$ cat config.mk
export PLATFORM = asap7
export DESIGN_NAME = simple_cpu_mc_flat
export DESIGN_NICKNAME = d
export VERILOG_FILES = /design/src/rtl/simple_cpu_pkg.sv /design/src/rtl/simple_cpu_mc_if.sv /design/src/rtl/simple_cpu_mc_alu.sv /design/src/rtl/simple_cpu_mc.sv /design/src/flat_wrapper.sv
export SDC_FILE = /design/constraint.sdc
export NUM_CORES = 1
export LEC_CHECK = 0
export BUFFER_PORTS_ARGS = -buffer_cell BUFx2_ASAP7_75t_R
export CORE_AREA = 2.5 2.5 26.6 26.8
export CORNER = WC
export DETAILED_ROUTE_END_ITERATION = 16
export DIE_AREA = 0 0 29.1 29.3
export PLACE_DENSITY = 0.7
export REMOVE_ABC_BUFFERS = 1
export SLEW_MARGIN = 20
export SYNTH_ARGS = -nofsm -noshare
export SYNTH_HDL_FRONTEND = slang
export SYNTH_HIERARCHICAL = 1
export SYNTH_MINIMUM_KEEP_SIZE = 0
export SYNTH_SLANG_ARGS = --single-unit
$ cat constraint.sdc
# times in ps, capacitances in fF
create_clock -name clk -period 1690 [get_ports clk]
set_clock_uncertainty 10 [all_clocks]
set_input_delay 169 -clock clk [delete_from_list [all_inputs] [get_ports clk]]
set_output_delay 169 -clock clk [all_outputs]
set_load 2 [all_outputs]
$ cat src/rtl/simple_cpu_pkg.sv
// rtl/simple_cpu_pkg.sv - shared types and instruction field offsets for simple_cpu_mc
package simple_cpu_pkg;

    typedef enum logic [1:0] {
        OP_ADDI  = 2'b00,
        OP_ALU   = 2'b01,
        OP_LOAD  = 2'b10,
        OP_STORE = 2'b11
    } op_t;

    typedef enum logic [3:0] {
        FN_ADD = 4'd0,
        FN_SUB = 4'd1,
        FN_AND = 4'd2,
        FN_OR  = 4'd3,
        FN_XOR = 4'd4
    } funct_t;

    typedef enum logic [2:0] {
        IDLE,
        DECODE,
        EXEC,
        MEM,
        WB
    } state_t;

    localparam int FUNCT_LSB = 0;
    localparam int IMM_LSB   = 4;

    // Fields packed MSB first: op, X1, X2, X3, imm, funct
    function automatic int x3_lsb(input int reg_bits, input int data_width);
        return IMM_LSB + data_width + 0 * reg_bits;
    endfunction

    function automatic int x2_lsb(input int reg_bits, input int data_width);
        return x3_lsb(reg_bits, data_width) + reg_bits;
    endfunction

    function automatic int x1_lsb(input int reg_bits, input int data_width);
        return x2_lsb(reg_bits, data_width) + reg_bits;
    endfunction

    function automatic int op_lsb(input int reg_bits, input int data_width);
        return x1_lsb(reg_bits, data_width) + reg_bits;
    endfunction

    function automatic int instr_width(input int reg_bits, input int data_width);
        return op_lsb(reg_bits, data_width) + 2;
    endfunction

endpackage

$ cat src/rtl/simple_cpu_mc_if.sv
// rtl/simple_cpu_mc_if.sv - instruction/retire/debug bus of simple_cpu_mc (flag outputs under CPU_FLAGS_EN)
interface simple_cpu_mc_if #(
    parameter int INSTR_WIDTH = 20,
    parameter int REG_BITS    = 2,
    parameter int DATA_WIDTH  = 8
);
    logic [INSTR_WIDTH-1:0] instr;
    logic                   instr_valid;
    logic                   instr_ready;
    logic                   retire_valid;
    logic                   retire_illegal;
    logic [REG_BITS-1:0]    dbg_sel;
    logic [DATA_WIDTH-1:0]  dbg_data;
`ifdef CPU_FLAGS_EN
    logic                   flag_z;
    logic                   flag_c;

    modport master (
        output instr, instr_valid, dbg_sel,
        input  instr_ready, retire_valid, retire_illegal, dbg_data, flag_z, flag_c
    );

    modport slave (
        input  instr, instr_valid, dbg_sel,
        output instr_ready, retire_valid, retire_illegal, dbg_data, flag_z, flag_c
    );
`else
    modport master (
        output instr, instr_valid, dbg_sel,
        input  instr_ready, retire_valid, retire_illegal, dbg_data
    );

    modport slave (
        input  instr, instr_valid, dbg_sel,
        output instr_ready, retire_valid, retire_illegal, dbg_data
    );
`endif
endinterface

$ cat src/rtl/simple_cpu_mc_alu.sv
// rtl/simple_cpu_mc_alu.sv - combinational ALU (cpu_alu) returning result and carry/borrow
module cpu_alu
    import simple_cpu_pkg::*;
#(
    parameter int DATA_WIDTH = 8
) (
    input  logic [DATA_WIDTH-1:0] a,
    input  logic [DATA_WIDTH-1:0] b,
    input  funct_t                funct,
    output logic [DATA_WIDTH-1:0] result,
    output logic                  carry
);
    // The extra MSB holds carry-out on ADD and borrow on SUB
    logic [DATA_WIDTH:0] wide;

    always_comb begin
        wide = '0;
        case (funct)
            FN_ADD:  wide = {1'b0, a} + {1'b0, b};
            FN_SUB:  wide = {1'b0, a} - {1'b0, b};
            FN_AND:  wide = {1'b0, a & b};
            FN_OR:   wide = {1'b0, a | b};
            FN_XOR:  wide = {1'b0, a ^ b};
            default: wide = '0;
        endcase
        result = wide[DATA_WIDTH-1:0];
        carry  = wide[DATA_WIDTH];
    end
endmodule

$ cat src/rtl/simple_cpu_mc.sv
// rtl/simple_cpu_mc.sv - multi-cycle CPU core with register file and data memory; flags under CPU_FLAGS_EN
module simple_cpu_mc
    import simple_cpu_pkg::*;
#(
    parameter int DATA_WIDTH  = 8,
    parameter int ADDR_BITS   = 5,
    parameter int REG_BITS    = 2,
    parameter int INSTR_WIDTH = 20
) (
    input  logic             clk,
    input  logic             rst,
    simple_cpu_mc_if.slave   bus
);
    localparam int NREG = 2 ** REG_BITS;
    localparam int NMEM = 2 ** ADDR_BITS;
    localparam int OP_L = op_lsb(REG_BITS, DATA_WIDTH);
    localparam int X1_L = x1_lsb(REG_BITS, DATA_WIDTH);
    localparam int X2_L = x2_lsb(REG_BITS, DATA_WIDTH);
    localparam int X3_L = x3_lsb(REG_BITS, DATA_WIDTH);

    if (INSTR_WIDTH != instr_width(REG_BITS, DATA_WIDTH)) begin : g_bad_width
        $error("simple_cpu_mc: INSTR_WIDTH must equal 2+3*REG_BITS+DATA_WIDTH+4");
    end

    state_t                 state_q, state_d;
    logic [INSTR_WIDTH-1:0] instr_q, instr_d;
    logic [DATA_WIDTH-1:0]  op_a_q, op_a_d;
    logic [DATA_WIDTH-1:0]  op_b_q, op_b_d;
    logic [DATA_WIDTH-1:0]  st_data_q, st_data_d;
    logic [DATA_WIDTH-1:0]  result_q, result_d;
    logic [DATA_WIDTH-1:0]  ld_data_q, ld_data_d;
    logic [ADDR_BITS-1:0]   addr_q, addr_d;
    logic                   carry_q, carry_d;
    logic                   illegal_q, illegal_d;
    logic [DATA_WIDTH-1:0]  regs_q [NREG];
    logic [DATA_WIDTH-1:0]  regs_d [NREG];
    logic [DATA_WIDTH-1:0]  mem_q  [NMEM];
    logic [DATA_WIDTH-1:0]  mem_d  [NMEM];
`ifdef CPU_FLAGS_EN
    logic                   flag_z_q, flag_z_d;
    logic                   flag_c_q, flag_c_d;
`endif

    op_t                    op;
    logic [REG_BITS-1:0]    x1, x2, x3;
    logic [DATA_WIDTH-1:0]  imm;
    logic [3:0]             funct_bits;
    funct_t                 alu_fn;
    logic [DATA_WIDTH-1:0]  alu_result;
    logic                   alu_carry;

    assign op         = op_t'(instr_q[OP_L +: 2]);
    assign x1         = instr_q[X1_L +: REG_BITS];
    assign x2         = instr_q[X2_L +: REG_BITS];
    assign x3         = instr_q[X3_L +: REG_BITS];
    assign imm        = instr_q[IMM_LSB +: DATA_WIDTH];
    assign funct_bits = instr_q[FUNCT_LSB +: 4];
    // ADDI, LOAD and STORE all reuse the ALU adder for X2+imm
    assign alu_fn     = (op == OP_ALU) ? funct_t'(funct_bits) : FN_ADD;

    cpu_alu #(.DATA_WIDTH(DATA_WIDTH)) u_alu (
        .a      (op_a_q),
        .b      (op_b_q),
        .funct  (alu_fn),
        .result (alu_result),
        .carry  (alu_carry)
    );

    always_comb begin
        state_d   = state_q;
        instr_d   = instr_q;
        op_a_d    = op_a_q;
        op_b_d    = op_b_q;
        st_data_d = st_data_q;
        result_d  = result_q;
        ld_data_d = ld_data_q;
        addr_d    = addr_q;
        carry_d   = carry_q;
        illegal_d = illegal_q;
        regs_d    = regs_q;
        mem_d     = mem_q;
`ifdef CPU_FLAGS_EN
        flag_z_d  = flag_z_q;
        flag_c_d  = flag_c_q;
`endif
        case (state_q)
            IDLE: begin
                if (bus.instr_valid) begin
                    instr_d = bus.instr;
                    state_d = DECODE;
                end
            end
            DECODE: begin
                op_a_d    = regs_q[x2];
                op_b_d    = (op == OP_ALU) ? regs_q[x3] : imm;
                st_data_d = regs_q[x1];
                illegal_d = (op == OP_ALU) && (funct_bits > 4'd4);
                state_d   = illegal_d ? WB : EXEC;
            end
            EXEC: begin
                result_d = alu_result;
                carry_d  = alu_carry;
                addr_d   = ADDR_BITS'(alu_result);
                state_d  = (op == OP_LOAD || op == OP_STORE) ? MEM : WB;
            end
            MEM: begin
                if (op == OP_STORE) begin
                    mem_d[addr_q] = st_data_q;
                end else begin
                    ld_data_d = mem_q[addr_q];
                end
                state_d = WB;
            end
            WB: begin
                if (!illegal_q && op != OP_STORE) begin
                    regs_d[x1] = (op == OP_LOAD) ? ld_data_q : result_q;
                end
`ifdef CPU_FLAGS_EN
                if (!illegal_q && (op == OP_ADDI || op == OP_ALU)) begin
                    flag_z_d = (result_q == '0);
                    flag_c_d = carry_q;
                end
`endif
                state_d = IDLE;
            end
            default: state_d = IDLE;
        endcase
    end

    always_ff @(posedge clk) begin
        if (!rst) begin
            state_q   <= IDLE;
            instr_q   <= '0;
            op_a_q    <= '0;
            op_b_q    <= '0;
            st_data_q <= '0;
            result_q  <= '0;
            ld_data_q <= '0;
            addr_q    <= '0;
            carry_q   <= 1'b0;
            illegal_q <= 1'b0;
            for (int i = 0; i < NREG; i++) regs_q[i] <= DATA_WIDTH'(i);
            for (int i = 0; i < NMEM; i++) mem_q[i] <= '0;
`ifdef CPU_FLAGS_EN
            flag_z_q  <= 1'b0;
            flag_c_q  <= 1'b0;
`endif
        end else begin
            state_q   <= state_d;
            instr_q   <= instr_d;
            op_a_q    <= op_a_d;
            op_b_q    <= op_b_d;
            st_data_q <= st_data_d;
            result_q  <= result_d;
            ld_data_q <= ld_data_d;
            addr_q    <= addr_d;
            carry_q   <= carry_d;
            illegal_q <= illegal_d;
            regs_q    <= regs_d;
            mem_q     <= mem_d;
`ifdef CPU_FLAGS_EN
            flag_z_q  <= flag_z_d;
            flag_c_q  <= flag_c_d;
`endif
        end
    end

    assign bus.instr_ready    = (state_q == IDLE);
    assign bus.retire_valid   = (state_q == WB);
    assign bus.retire_illegal = (state_q == WB) && illegal_q;
    assign bus.dbg_data       = regs_q[bus.dbg_sel];
`ifdef CPU_FLAGS_EN
    assign bus.flag_z         = flag_z_q;
    assign bus.flag_c         = flag_c_q;
`endif
endmodule
$ cat src/flat_wrapper.sv
// flat-port wrapper written by rule: the top's interface ports become plain ports
module simple_cpu_mc_flat import simple_cpu_pkg::*;
#(
    parameter int DATA_WIDTH  = 8,
    parameter int ADDR_BITS   = 5,
    parameter int REG_BITS    = 2,
    parameter int INSTR_WIDTH = 20
)
  (clk, rst, bus_instr, bus_instr_valid, bus_dbg_sel, bus_instr_ready, bus_retire_valid, bus_retire_illegal, bus_dbg_data);
  simple_cpu_mc_if #(.INSTR_WIDTH(INSTR_WIDTH), .REG_BITS(REG_BITS), .DATA_WIDTH(DATA_WIDTH)) bus_i ();
  input  logic clk;
  input  logic rst;
  input wire logic [$bits(bus_i.instr)-1:0] bus_instr;
  input wire logic [$bits(bus_i.instr_valid)-1:0] bus_instr_valid;
  input wire logic [$bits(bus_i.dbg_sel)-1:0] bus_dbg_sel;
  output wire logic [$bits(bus_i.instr_ready)-1:0] bus_instr_ready;
  output wire logic [$bits(bus_i.retire_valid)-1:0] bus_retire_valid;
  output wire logic [$bits(bus_i.retire_illegal)-1:0] bus_retire_illegal;
  output wire logic [$bits(bus_i.dbg_data)-1:0] bus_dbg_data;
  assign bus_i.instr = bus_instr;
  assign bus_i.instr_valid = bus_instr_valid;
  assign bus_i.dbg_sel = bus_dbg_sel;
  assign bus_instr_ready = bus_i.instr_ready;
  assign bus_retire_valid = bus_i.retire_valid;
  assign bus_retire_illegal = bus_i.retire_illegal;
  assign bus_dbg_data = bus_i.dbg_data;
  simple_cpu_mc #(.DATA_WIDTH(DATA_WIDTH), .ADDR_BITS(ADDR_BITS), .REG_BITS(REG_BITS), .INSTR_WIDTH(INSTR_WIDTH)) u_core (.clk(clk), .rst(rst), .bus(bus_i));
endmodule
==> run metrics, run 1 <==
run status complete, but fails checks; violations in the final reports slew limit; Cell Int Power roughly 0.34 mW; Clock Path Buffers 3; Area Growth Syn to Fin -9.94%; M2 WL ~2.6 mm; min-delay src bus_instr[16]; vias in the first global route about 17000; Worst Reg-to-Reg Cells 19; first-pass GRT wire length 9.71 mm; cell repeated most along the worst path NAND2x1; M3 WL roughly 3.2 mm; commonest non-fill, non-tap cells in the layout OA211x2 (415), NAND2x1 (392), DFFHQNx1 (348), INVx1 (155), AO21x1 (116); GR Util M3 0.178; startpoint types register; Yosys warnings 34; Crit path required time between 1500 and 2000 ps; LEAKAGE roughly 3800 nW; Slowest cell on crit path DFFHQNx1; Sw Pwr 0.135 mW; most common cell after layout, fill and taps aside OA211x2; reg-to-reg endpoint u_core/result_q[5]; Congestion Overflow GR 0; Hold EP u_core/instr_q[16]; Tightest Pin Transition 348 ps; Clk pin slew, worst setup/hold paths between 20 and 30 ps; ratio of cells with drive above 1 in the final layout 0.372; Top Ports 36; via count 19664; CP cell instances INVx1 -> NAND2x1 -> BUFx2 -> NOR2x1 -> NOR3x1 -> NAND2x1 -> NAND2x1 -> XNOR2x2 -> FAx1 -> INVx1 -> FAx1 -> INVx1 -> NOR2x1 -> NAND2x1 -> AOI21x1 -> NOR2x1 -> XNOR2x2 -> OAI22x1 -> OA211x2; Final setup violation count 0; crit path time final 1098 ps; # hold bufs at CTS 0; Clock Latency Late Sink ~140 ps; core area 577 µm²; WL M4 slightly below 700 µm; type of destination of the critical path register; worst r2r src u_core/instr_q[18]; nets just over 2000; Gate Count Post-Synth 2470; Setup Buffers After CTS 0; Clock power frac 0.339; Total GRT Usage 0.0869; GR M2 Demand/Resource 0.215; fmax around 910 MHz; DP Wirelength between 4 and 5 mm; Pwr Density between 1500 and 2000 nW/µm²; final count of hold timing violations 0; Post-Route Setup TNS 0 ps; H-tree depth 1; initial core utilization 0.531; post-route antenna net violation count 0; cell depth of the worst hold path 2; worst setup path category register to register; die height ~29 µm; crit-path max FO 19; Clock Sinks around 350; crit share post-route 0.650; mean post-synth cell area around 0.12 µm²; final wirelength 6.53 mm; vias per inst around 8.9; largest net degree at the start of global routing 124; Arr. time, crit path about 1200 ps; DRC Markers 0; final RePlAce weighted congestion between 0.5 and 0.6; Initial DRT Pass Iterations 5; cts bufs inserted 22; synthesized area between 300 and 400 µm²; CTS tree built; Flop pwr share 0.444; drt initial violations ~630; Comb pwr share 0.217; wire length per cell ~3 µm; reg-to-reg slack, setup approximately 590 ps; busiest layer in global routing M2; die area around 850 µm²; max cap viols 0; post-route cell area between 200 and 300 µm²; Peak VDD IR 0.794 mV; max incr delay on CP 138 ps; clk root buf BUFx8; relative slew slack -0.0888; Final Slew Violations between 50 and 60; RSZ-0062 raised after global routing false; placed cell areas around 270 µm²; worst min path class input pin to register; floorplan row count 89; Antenna diodes 0; Horiz. Die Dim about 29 µm; number of port buffers 35; Sw Ratio 0.283; Resize count post-CTS 0; grt M4 use 0.0146
[worst max path at each step]
stage | start | end | slack [ps] | cells past startpoint
finish | u_core/instr_q[18] | u_core/result_q[5] | 592 | 19
global route | u_core/instr_q[18] | u_core/result_q[5] | 549 | 19
CTS | u_core/instr_q[18] | u_core/result_q[5] | 611 | 19
detailed placement | u_core/instr_q[18] | u_core/result_q[5] | 610 | 19
global placement | u_core/instr_q[18] | u_core/result_q[5] | 631 | 19
floorplan | u_core/result_q[1] | u_core/mem_q[232] | 372 | 4
[sequential cells by signal, summed over array words and instances, names as in the netlist]
signal            count
u_core/ld_data_q      8
u_core/instr_q       20
u_core/op_a_q         8
u_core/mem_q        256
u_core/illegal_q      1
u_core/st_data_q      8
u_core/op_b_q         8
u_core/state_q        3
u_core/regs_q        32
u_core/result_q       8
[through the flow]
step	power, mW	cells	setup WS, ps	hold slack, ps	utilization
6_report	0.476	2200	592	74.6	0.478
3_5_place_dp	0.320	2157	610	76.7	0.460
2_1_floorplan	0.299	1916	372	72.5	-
5_1_grt	0.486	2200	549	66.5	0.478
3_3_place_gp	0.319	2157	631	76.8	0.460
4_1_cts	0.475	2196	611	69.0	0.477
[layer usage]
metal / vias to the layer above / part of all wire
M7: - / 0
M6: 0 / 0
M2: 11040 / 0.39
M1: 7215 / -
M4: 75 / 0.11
M5: 2 / 0.016
M3: 1332 / 0.49
[worst max-delay path, delay by kind of cell, from the launching register on]
kind	cells	cell delay (ps)
AND/OR/NAND/NOR	8	371
buffers and inverters	4	216
flip-flops	1	138
adder cells (fa/ha/maj)	2	123
XOR/XNOR	2	109
AO/OA/AOI/OAI	3	100
[cell type report]
cell class	count	area, µm²
fill	2774	301
multi-input combinational	1406	146
sequential	352	103
clock buffer	35	9.03
inverter	158	6.97
timing repair buffer	67	5.53
tap	178	5.19
clock inverter	4	0.919
[power groups by stage]
stage	registers, mW	logic [mW]	clock network [mW]
after CTS	0.211	0.102	0.162
final	0.212	0.103	0.162
after global placement	0.218	0.101	0
after detailed placement	0.218	0.102	0
after floorplan	0.218	0.0813	0
after global routing	0.212	0.107	0.167
Power figures use the tool's default switching activity.
==> inputs of run 2 (changes only) <==
==> constraint.sdc (replaced) <==
# times in ps, capacitances in fF
create_clock -name clk -period 1070 [get_ports clk]
set_clock_uncertainty 10 [all_clocks]
set_input_delay 107 -clock clk [delete_from_list [all_inputs] [get_ports clk]]
set_output_delay 107 -clock clk [all_outputs]
set_load 2 [all_outputs]
==> run 2 against run 1 <==
The flow now finishes without violations. Utilization down 0.29 points. Sequential share of layout area up 0.23 points. Non-clock buffer count unchanged. Critical path depth down 2. First-iteration DRC count up 5.6%. Register-to-register slack worse by 460 ps. Hold slack worse by 56 ps. Cell count about the same. Critical path type unchanged. Largest power group unchanged.
==> run metrics, run 2 (synthesis results as in run 1) <==
run status complete, no violations; Top Ports 36; type of destination of the critical path register; Sw Ratio 0.284; floorplan row count 89; Final Slew Violations 0; Antenna diodes 0; Total GRT Usage 0.0877; startpoint types register; final RePlAce weighted congestion roughly 0.57; Initial DRT Pass Iterations 5; Area Growth Syn to Fin -10.5%; crit share post-route 0.881; vias in the first global route about 17000; final worst setup slack 128 ps; final count of hold timing violations 0; Sw Pwr just over 0.2 mW; core area between 500 and 600 µm²; Largest regs u_core/mem_q: 256 flops, u_core/regs_q: 32 flops, u_core/instr_q: 20 flops; CP cell instances NAND2x1 -> NOR2x1 -> NOR3x1 -> NAND2x1 -> NAND2x1 -> XNOR2x2 -> FAx1 -> INVx1 -> FAx1 -> INVx1 -> NOR2x1 -> NAND2x1 -> AOI21x1 -> NOR2x1 -> XNOR2x2 -> OAI22x1 -> OA211x2; Clock Latency Late Sink 132 ps; Multi-input gate area around 150 µm²; post-route antenna net violation count 0; ratio of cells with drive above 1 in the final layout 0.372; max cap viols 0; Congestion Overflow GR 0; Setup Buffers After CTS 0; LEAKAGE ~3700 nW; initial core utilization 0.531; crit-path max FO 9; relative slew slack 0.219; Comb pwr share 0.221; Clock Sinks around 350; Horiz. Die Dim between 20 and 30 µm; Cell Int Power 0.520 mW; Crit path required time between 1000 and 1500 ps; vias per inst approximately 8.9; number of port buffers 35; crit-path leading delay family simple AND/OR/NAND/NOR gates; Flop pwr share 0.456; RSZ-0062 raised after global routing false; die height around 29 µm; crit path time final ~940 ps; Clock Path Buffers 3; fmax ~1100 MHz; Pwr Density 2660 nW/µm²; die area around 850 µm²; cts bufs inserted 21; via count ~19000; max reg flops 256; most common cell after layout, fill and taps aside OA211x2; Peak VDD IR ~1.2 mV; clk root buf BUFx8; wire length per cell 2.99 µm; worst setup path category register to register; final-layout fill cell count ~2800; Largest Register u_core/mem_q; first-pass GRT wire length between 9 and 10 mm; CP bufs+invs 2; Layout Utilization 0.475; DRC Markers 0; Register Area roughly 100 µm²; Clock power frac 0.323; Resize count post-CTS 0; pre-CTS setup slack about 140 ps; # hold bufs at CTS 0; largest net degree at the start of global routing 98; commonest non-fill, non-tap cells in the layout OA211x2 (415), NAND2x1 (392), DFFHQNx1 (348), INVx1 (155), AO21x1 (116); H-tree depth 1; Clk pin slew, worst setup/hold paths 23 ps; Tightest Pin Transition approximately 250 ps; worst min path class input pin to register; max incr delay on CP approximately 120 ps; final wirelength 6.57 mm; CTS tree built; nets 2033; cell repeated most along the worst path NAND2x1; Slowest cell on crit path DFFHQNx1; drt initial violations approximately 660; Arr. time, crit path between 1000 and 1500 ps; Final setup violation count 0; DP Wirelength 4.18 mm
## run 2: cell count changes in the layout (fill, tap and decap cells not counted), sizes merged
cell / change
INV: +2
BUF: -2
CKINVDC: -2
## run 2: worst paths after layout
check	startpoint	endpoint	slack [ps]	cells past startpoint
setup / recovery	u_core/instr_q[19]	u_core/result_q[5]	128	17
hold / removal	bus_instr[16]	u_core/instr_q[16]	18	2
setup reg to reg	u_core/instr_q[19]	u_core/result_q[5]	128	17
hold reg to reg	u_core/op_b_q[1]	u_core/op_b_q[1]	77	1
## run 2: area by class of cell
cell class,count,area share
Inverter,158,0.0254
Timing Repair Buffer,67,0.0189
Clock inverter,4,0.00122
Sequential cell,352,0.374
Tap cell,178,0.0189
Clock buffer,33,0.0302
Multi-Input combinational cell,1406,0.531
## run 2: power by group through the flow
stage / registers, mW / clock network [mW] / logic (mW)
2_1_floorplan: 0.344 / 0 / 0.127
3_3_place_gp: 0.343 / 0 / 0.159
3_5_place_dp: 0.343 / 0 / 0.160
4_1_cts: 0.333 / 0.236 / 0.160
5_1_grt: 0.333 / 0.246 / 0.167
6_report: 0.333 / 0.236 / 0.162
## run 2: layer usage
metal / up-vias / routed length, µm / global-route usage
M4: 84 / 685 / 0.0185
M7: - / 0 / 0
M1: 7212 / - / -
M6: 0 / 5 / 0
M2: 10913 / 2540 / 0.214
M5: 4 / 92 / 0.00917
M3: 1282 / 3250 / 0.181
## run 2: through the flow
step | power [mW] | hold WS (ps) | TNS, ps | cell area, µm² | instances
floorplan | 0.470 | 72.5 | -15000 | 255 | 1916
global placement | 0.502 | 76.5 | 0 | 266 | 2159
detailed placement | 0.503 | 76.1 | 0 | 266 | 2161
CTS | 0.730 | 13.1 | 0 | 274 | 2198
global route | 0.746 | 11.0 | 0 | 274 | 2198
finish | 0.731 | 18.1 | 0 | 274 | 2198
==> inputs of run 3 (changes only) <==
--- a/config.mk
+++ b/config.mk
@@ -6,15 +6,13 @@
 export NUM_CORES = 1
 export LEC_CHECK = 0
 export BUFFER_PORTS_ARGS = -buffer_cell BUFx2_ASAP7_75t_R
-export CORE_AREA = 2.5 2.5 26.6 26.8
+export CORE_AREA = 2.5 2.5 26.3 26.5
 export CORNER = WC
 export DETAILED_ROUTE_END_ITERATION = 16
-export DIE_AREA = 0 0 29.1 29.3
-export PLACE_DENSITY = 0.7
+export DIE_AREA = 0 0 28.8 29
+export PLACE_DENSITY = 0.74
 export REMOVE_ABC_BUFFERS = 1
 export SLEW_MARGIN = 20
 export SYNTH_ARGS = -nofsm -noshare
 export SYNTH_HDL_FRONTEND = slang
-export SYNTH_HIERARCHICAL = 1
-export SYNTH_MINIMUM_KEEP_SIZE = 0
 export SYNTH_SLANG_ARGS = --single-unit
==> run 3 against run 2 <==
Cell area is 2.4% higher. Maximum frequency is 30% higher. Wire length is 4.2% lower. Via count is 3.4% higher. Clock-buffer cell count is 1 lower. Sequential power is 3% higher. Synthesized cell count is 7.8% higher. Flip-flop and latch count stayed put. Largest power group unchanged.
==> run metrics, run 3 <==
Total GRT Usage 0.0864; crit share post-route 0.677; final-layout fill cell count 2769; Largest Register u_core.mem_q; Antenna diodes 0; Area Growth Syn to Fin -7.19%; CP startpoint u_core.addr_q[0]; DP Wirelength between 4 and 5 mm; worst setup path category register to register; synth unique cells 41; Initial DRT Pass Iterations 4; floorplan row count between 80 and 90; CTS tree built; Clock Sinks roughly 350; core area between 500 and 600 µm²; Largest regs u_core.mem_q: 256 flops, u_core.regs_q: 32 flops, u_core.instr_q: 20 flops; Sw Ratio 0.285; post-route antenna net violation count 0; sequential area share after synthesis 0.339; Area contributors post-synth DFFHQNx1 (34%), OA211x2 (20%), NAND2x1 (14%), BUFx2 (13%), INVx1 (4.7%); worst min path class input pin to register; startpoint types register; Post-Route Setup TNS 0 ps; crit-path max FO 43; dominant cell by count in the synthesized netlist BUFx2; initial core utilization 0.536; Comb pwr share 0.187; clk root buf BUFx8; Peak VDD IR 1.63 mV; worst r2r src u_core.addr_q[0]; fmax around 1400 MHz; vias per inst roughly 8.4; Clk pin slew, worst setup/hold paths roughly 25 ps; Arr. time, crit path about 830 ps; relative slew slack 0.213; # hold bufs at CTS 0; Horiz. Die Dim about 29 µm; final RePlAce weighted congestion about 0.59; mean post-synth cell area 0.114 µm²; placed cell areas 272 µm²; Gate Count Post-Synth 2663; Congestion Overflow GR 0; DRC Markers 0; post-route cell area between 200 and 300 µm²; Setup Buffers After CTS 0; final wirelength between 6 and 7 mm; min-delay src bus_instr[4]; ratio of cells with drive above 1 in the final layout 0.318; max reg flops about 260; post-synth top area cell DFFHQNx1; Clock Path Buffers 3; drt initial violations 853; vias in the first global route 17489; Yosys warnings 1; Top Ports 36; Synth Flop Type DFFHQNx1; type of destination of the critical path register; wire length per cell roughly 2.6 µm; Cell Int Power roughly 0.5 mW; final count of hold timing violations 0; Clock power frac 0.329; synthesized area about 300 µm²; Tightest Pin Transition about 250 ps; die area 835 µm²; Resize count post-CTS 0; max cap viols 0; most common cell after layout, fill and taps aside OA211x2; Crit path required time approximately 1200 ps; Final Slew Violations 0; Async S/R FF share, synth 0; first-pass GRT wire length between 9 and 10 mm; largest net degree at the start of global routing about 110; commonest non-fill, non-tap cells in the layout OA211x2 (513), NAND2x1 (470), DFFHQNx1 (338), INVx1 (326), OR3x1 (115); Flop pwr share 0.483; via count 20166; Clock Latency Late Sink roughly 130 ps; crit path time final 725 ps; H-tree depth 1; LEAKAGE approximately 3800 nW; Final setup violation count 0; run status complete, no violations; Pwr Density about 2500 nW/µm²; Sw Pwr around 0.20 mW; Yosys top cell area share 0.339; cts bufs inserted 21; nets approximately 2200; die height just under 30 µm; top cells by count, synth BUFx2 (528), OA211x2 (513), NAND2x1 (470); Yosys reg bits ~350; RSZ-0062 raised after global routing false; number of port buffers 35
## run 3: cell types whose count changed in the layout (fill, tap and decap cells not counted), sizes merged, moves of 11 or more
| cell | change |
|---|---|
| AND2 | -50 |
| AND3 | +32 |
| AND4 | +11 |
| AO21 | -21 |
| AOI21 | -16 |
| INV | +172 |
| NAND2 | +76 |
| OA21 | -44 |
| OA211 | +98 |
| OA22 | -27 |
| OAI21 | -16 |
| OR3 | +17 |
## run 3: layer usage
| layer | wire length [µm] | GRT usage |
|---|---|---|
| M6 | 0 | 0 |
| M5 | 98 | 0.0106 |
| M2 | 2370 | 0.205 |
| M4 | 655 | 0.0155 |
| M3 | 3170 | 0.184 |
| M7 | 0 | 0 |
## run 3: final cells by class
cell class | count | area (µm²) | share of cell area
Tap cell | 176 | 5.13 | 0.0183
Sequential cell | 352 | 103 | 0.366
Timing Repair Buffer | 63 | 5.13 | 0.0183
Inverter | 329 | 14.5 | 0.0515
Clock buffer | 32 | 8.05 | 0.0287
Multi-Input combinational cell | 1433 | 145 | 0.515
Clock inverter | 5 | 0.437 | 0.00156
## run 3: logic make-up after synthesis
group	after synthesis	synth area share
buf+inv	878	0.182
simple gates	757	0.223
compound gates	658	0.246
flops	352	0.339
xor+xnor	12	0.00646
fa+ha+maj	6	0.00284
## run 3: critical path: stages, from the launching register on
cell      delay, ps
DFFHQNx3        167
INVx2           129
BUFx2           102
OA211x2          80
OR3x1            47
AND4x1           30
OR4x1            57
AO21x1           35
AND3x1           26
## run 3: path summary, 6_finish.rpt
check                             end  slack [ps]  cells after the start
setup / recovery  u_core.ld_data_q[2]         345                      8
hold / removal      u_core.instr_q[4]          13                      2
setup reg to reg  u_core.ld_data_q[2]         345                      8
hold reg to reg    u_core.result_q[4]          90                      1
## run 3: power groups by stage
| stage | clock network, mW | logic [mW] | registers, mW |
|---|---|---|---|
| after floorplan | 0 | 0.114 | 0.358 |
| after global placement | 0 | 0.130 | 0.353 |
| after detailed placement | 0 | 0.131 | 0.353 |
| after CTS | 0.233 | 0.132 | 0.343 |
| after global routing | 0.242 | 0.138 | 0.343 |
| final | 0.234 | 0.133 | 0.343 |
## run 3: stage by stage
stage	hold slack (ps)	setup WS, ps	total power, mW	util	instances
global placement	91.2	385	0.483	0.482	2349
finish	13.3	345	0.710	0.498	2390
global route	7.41	328	0.723	0.498	2390
CTS	10.0	372	0.708	0.497	2388
detailed placement	89.0	383	0.484	0.482	2351
floorplan	81.1	-979	0.472	-	2114
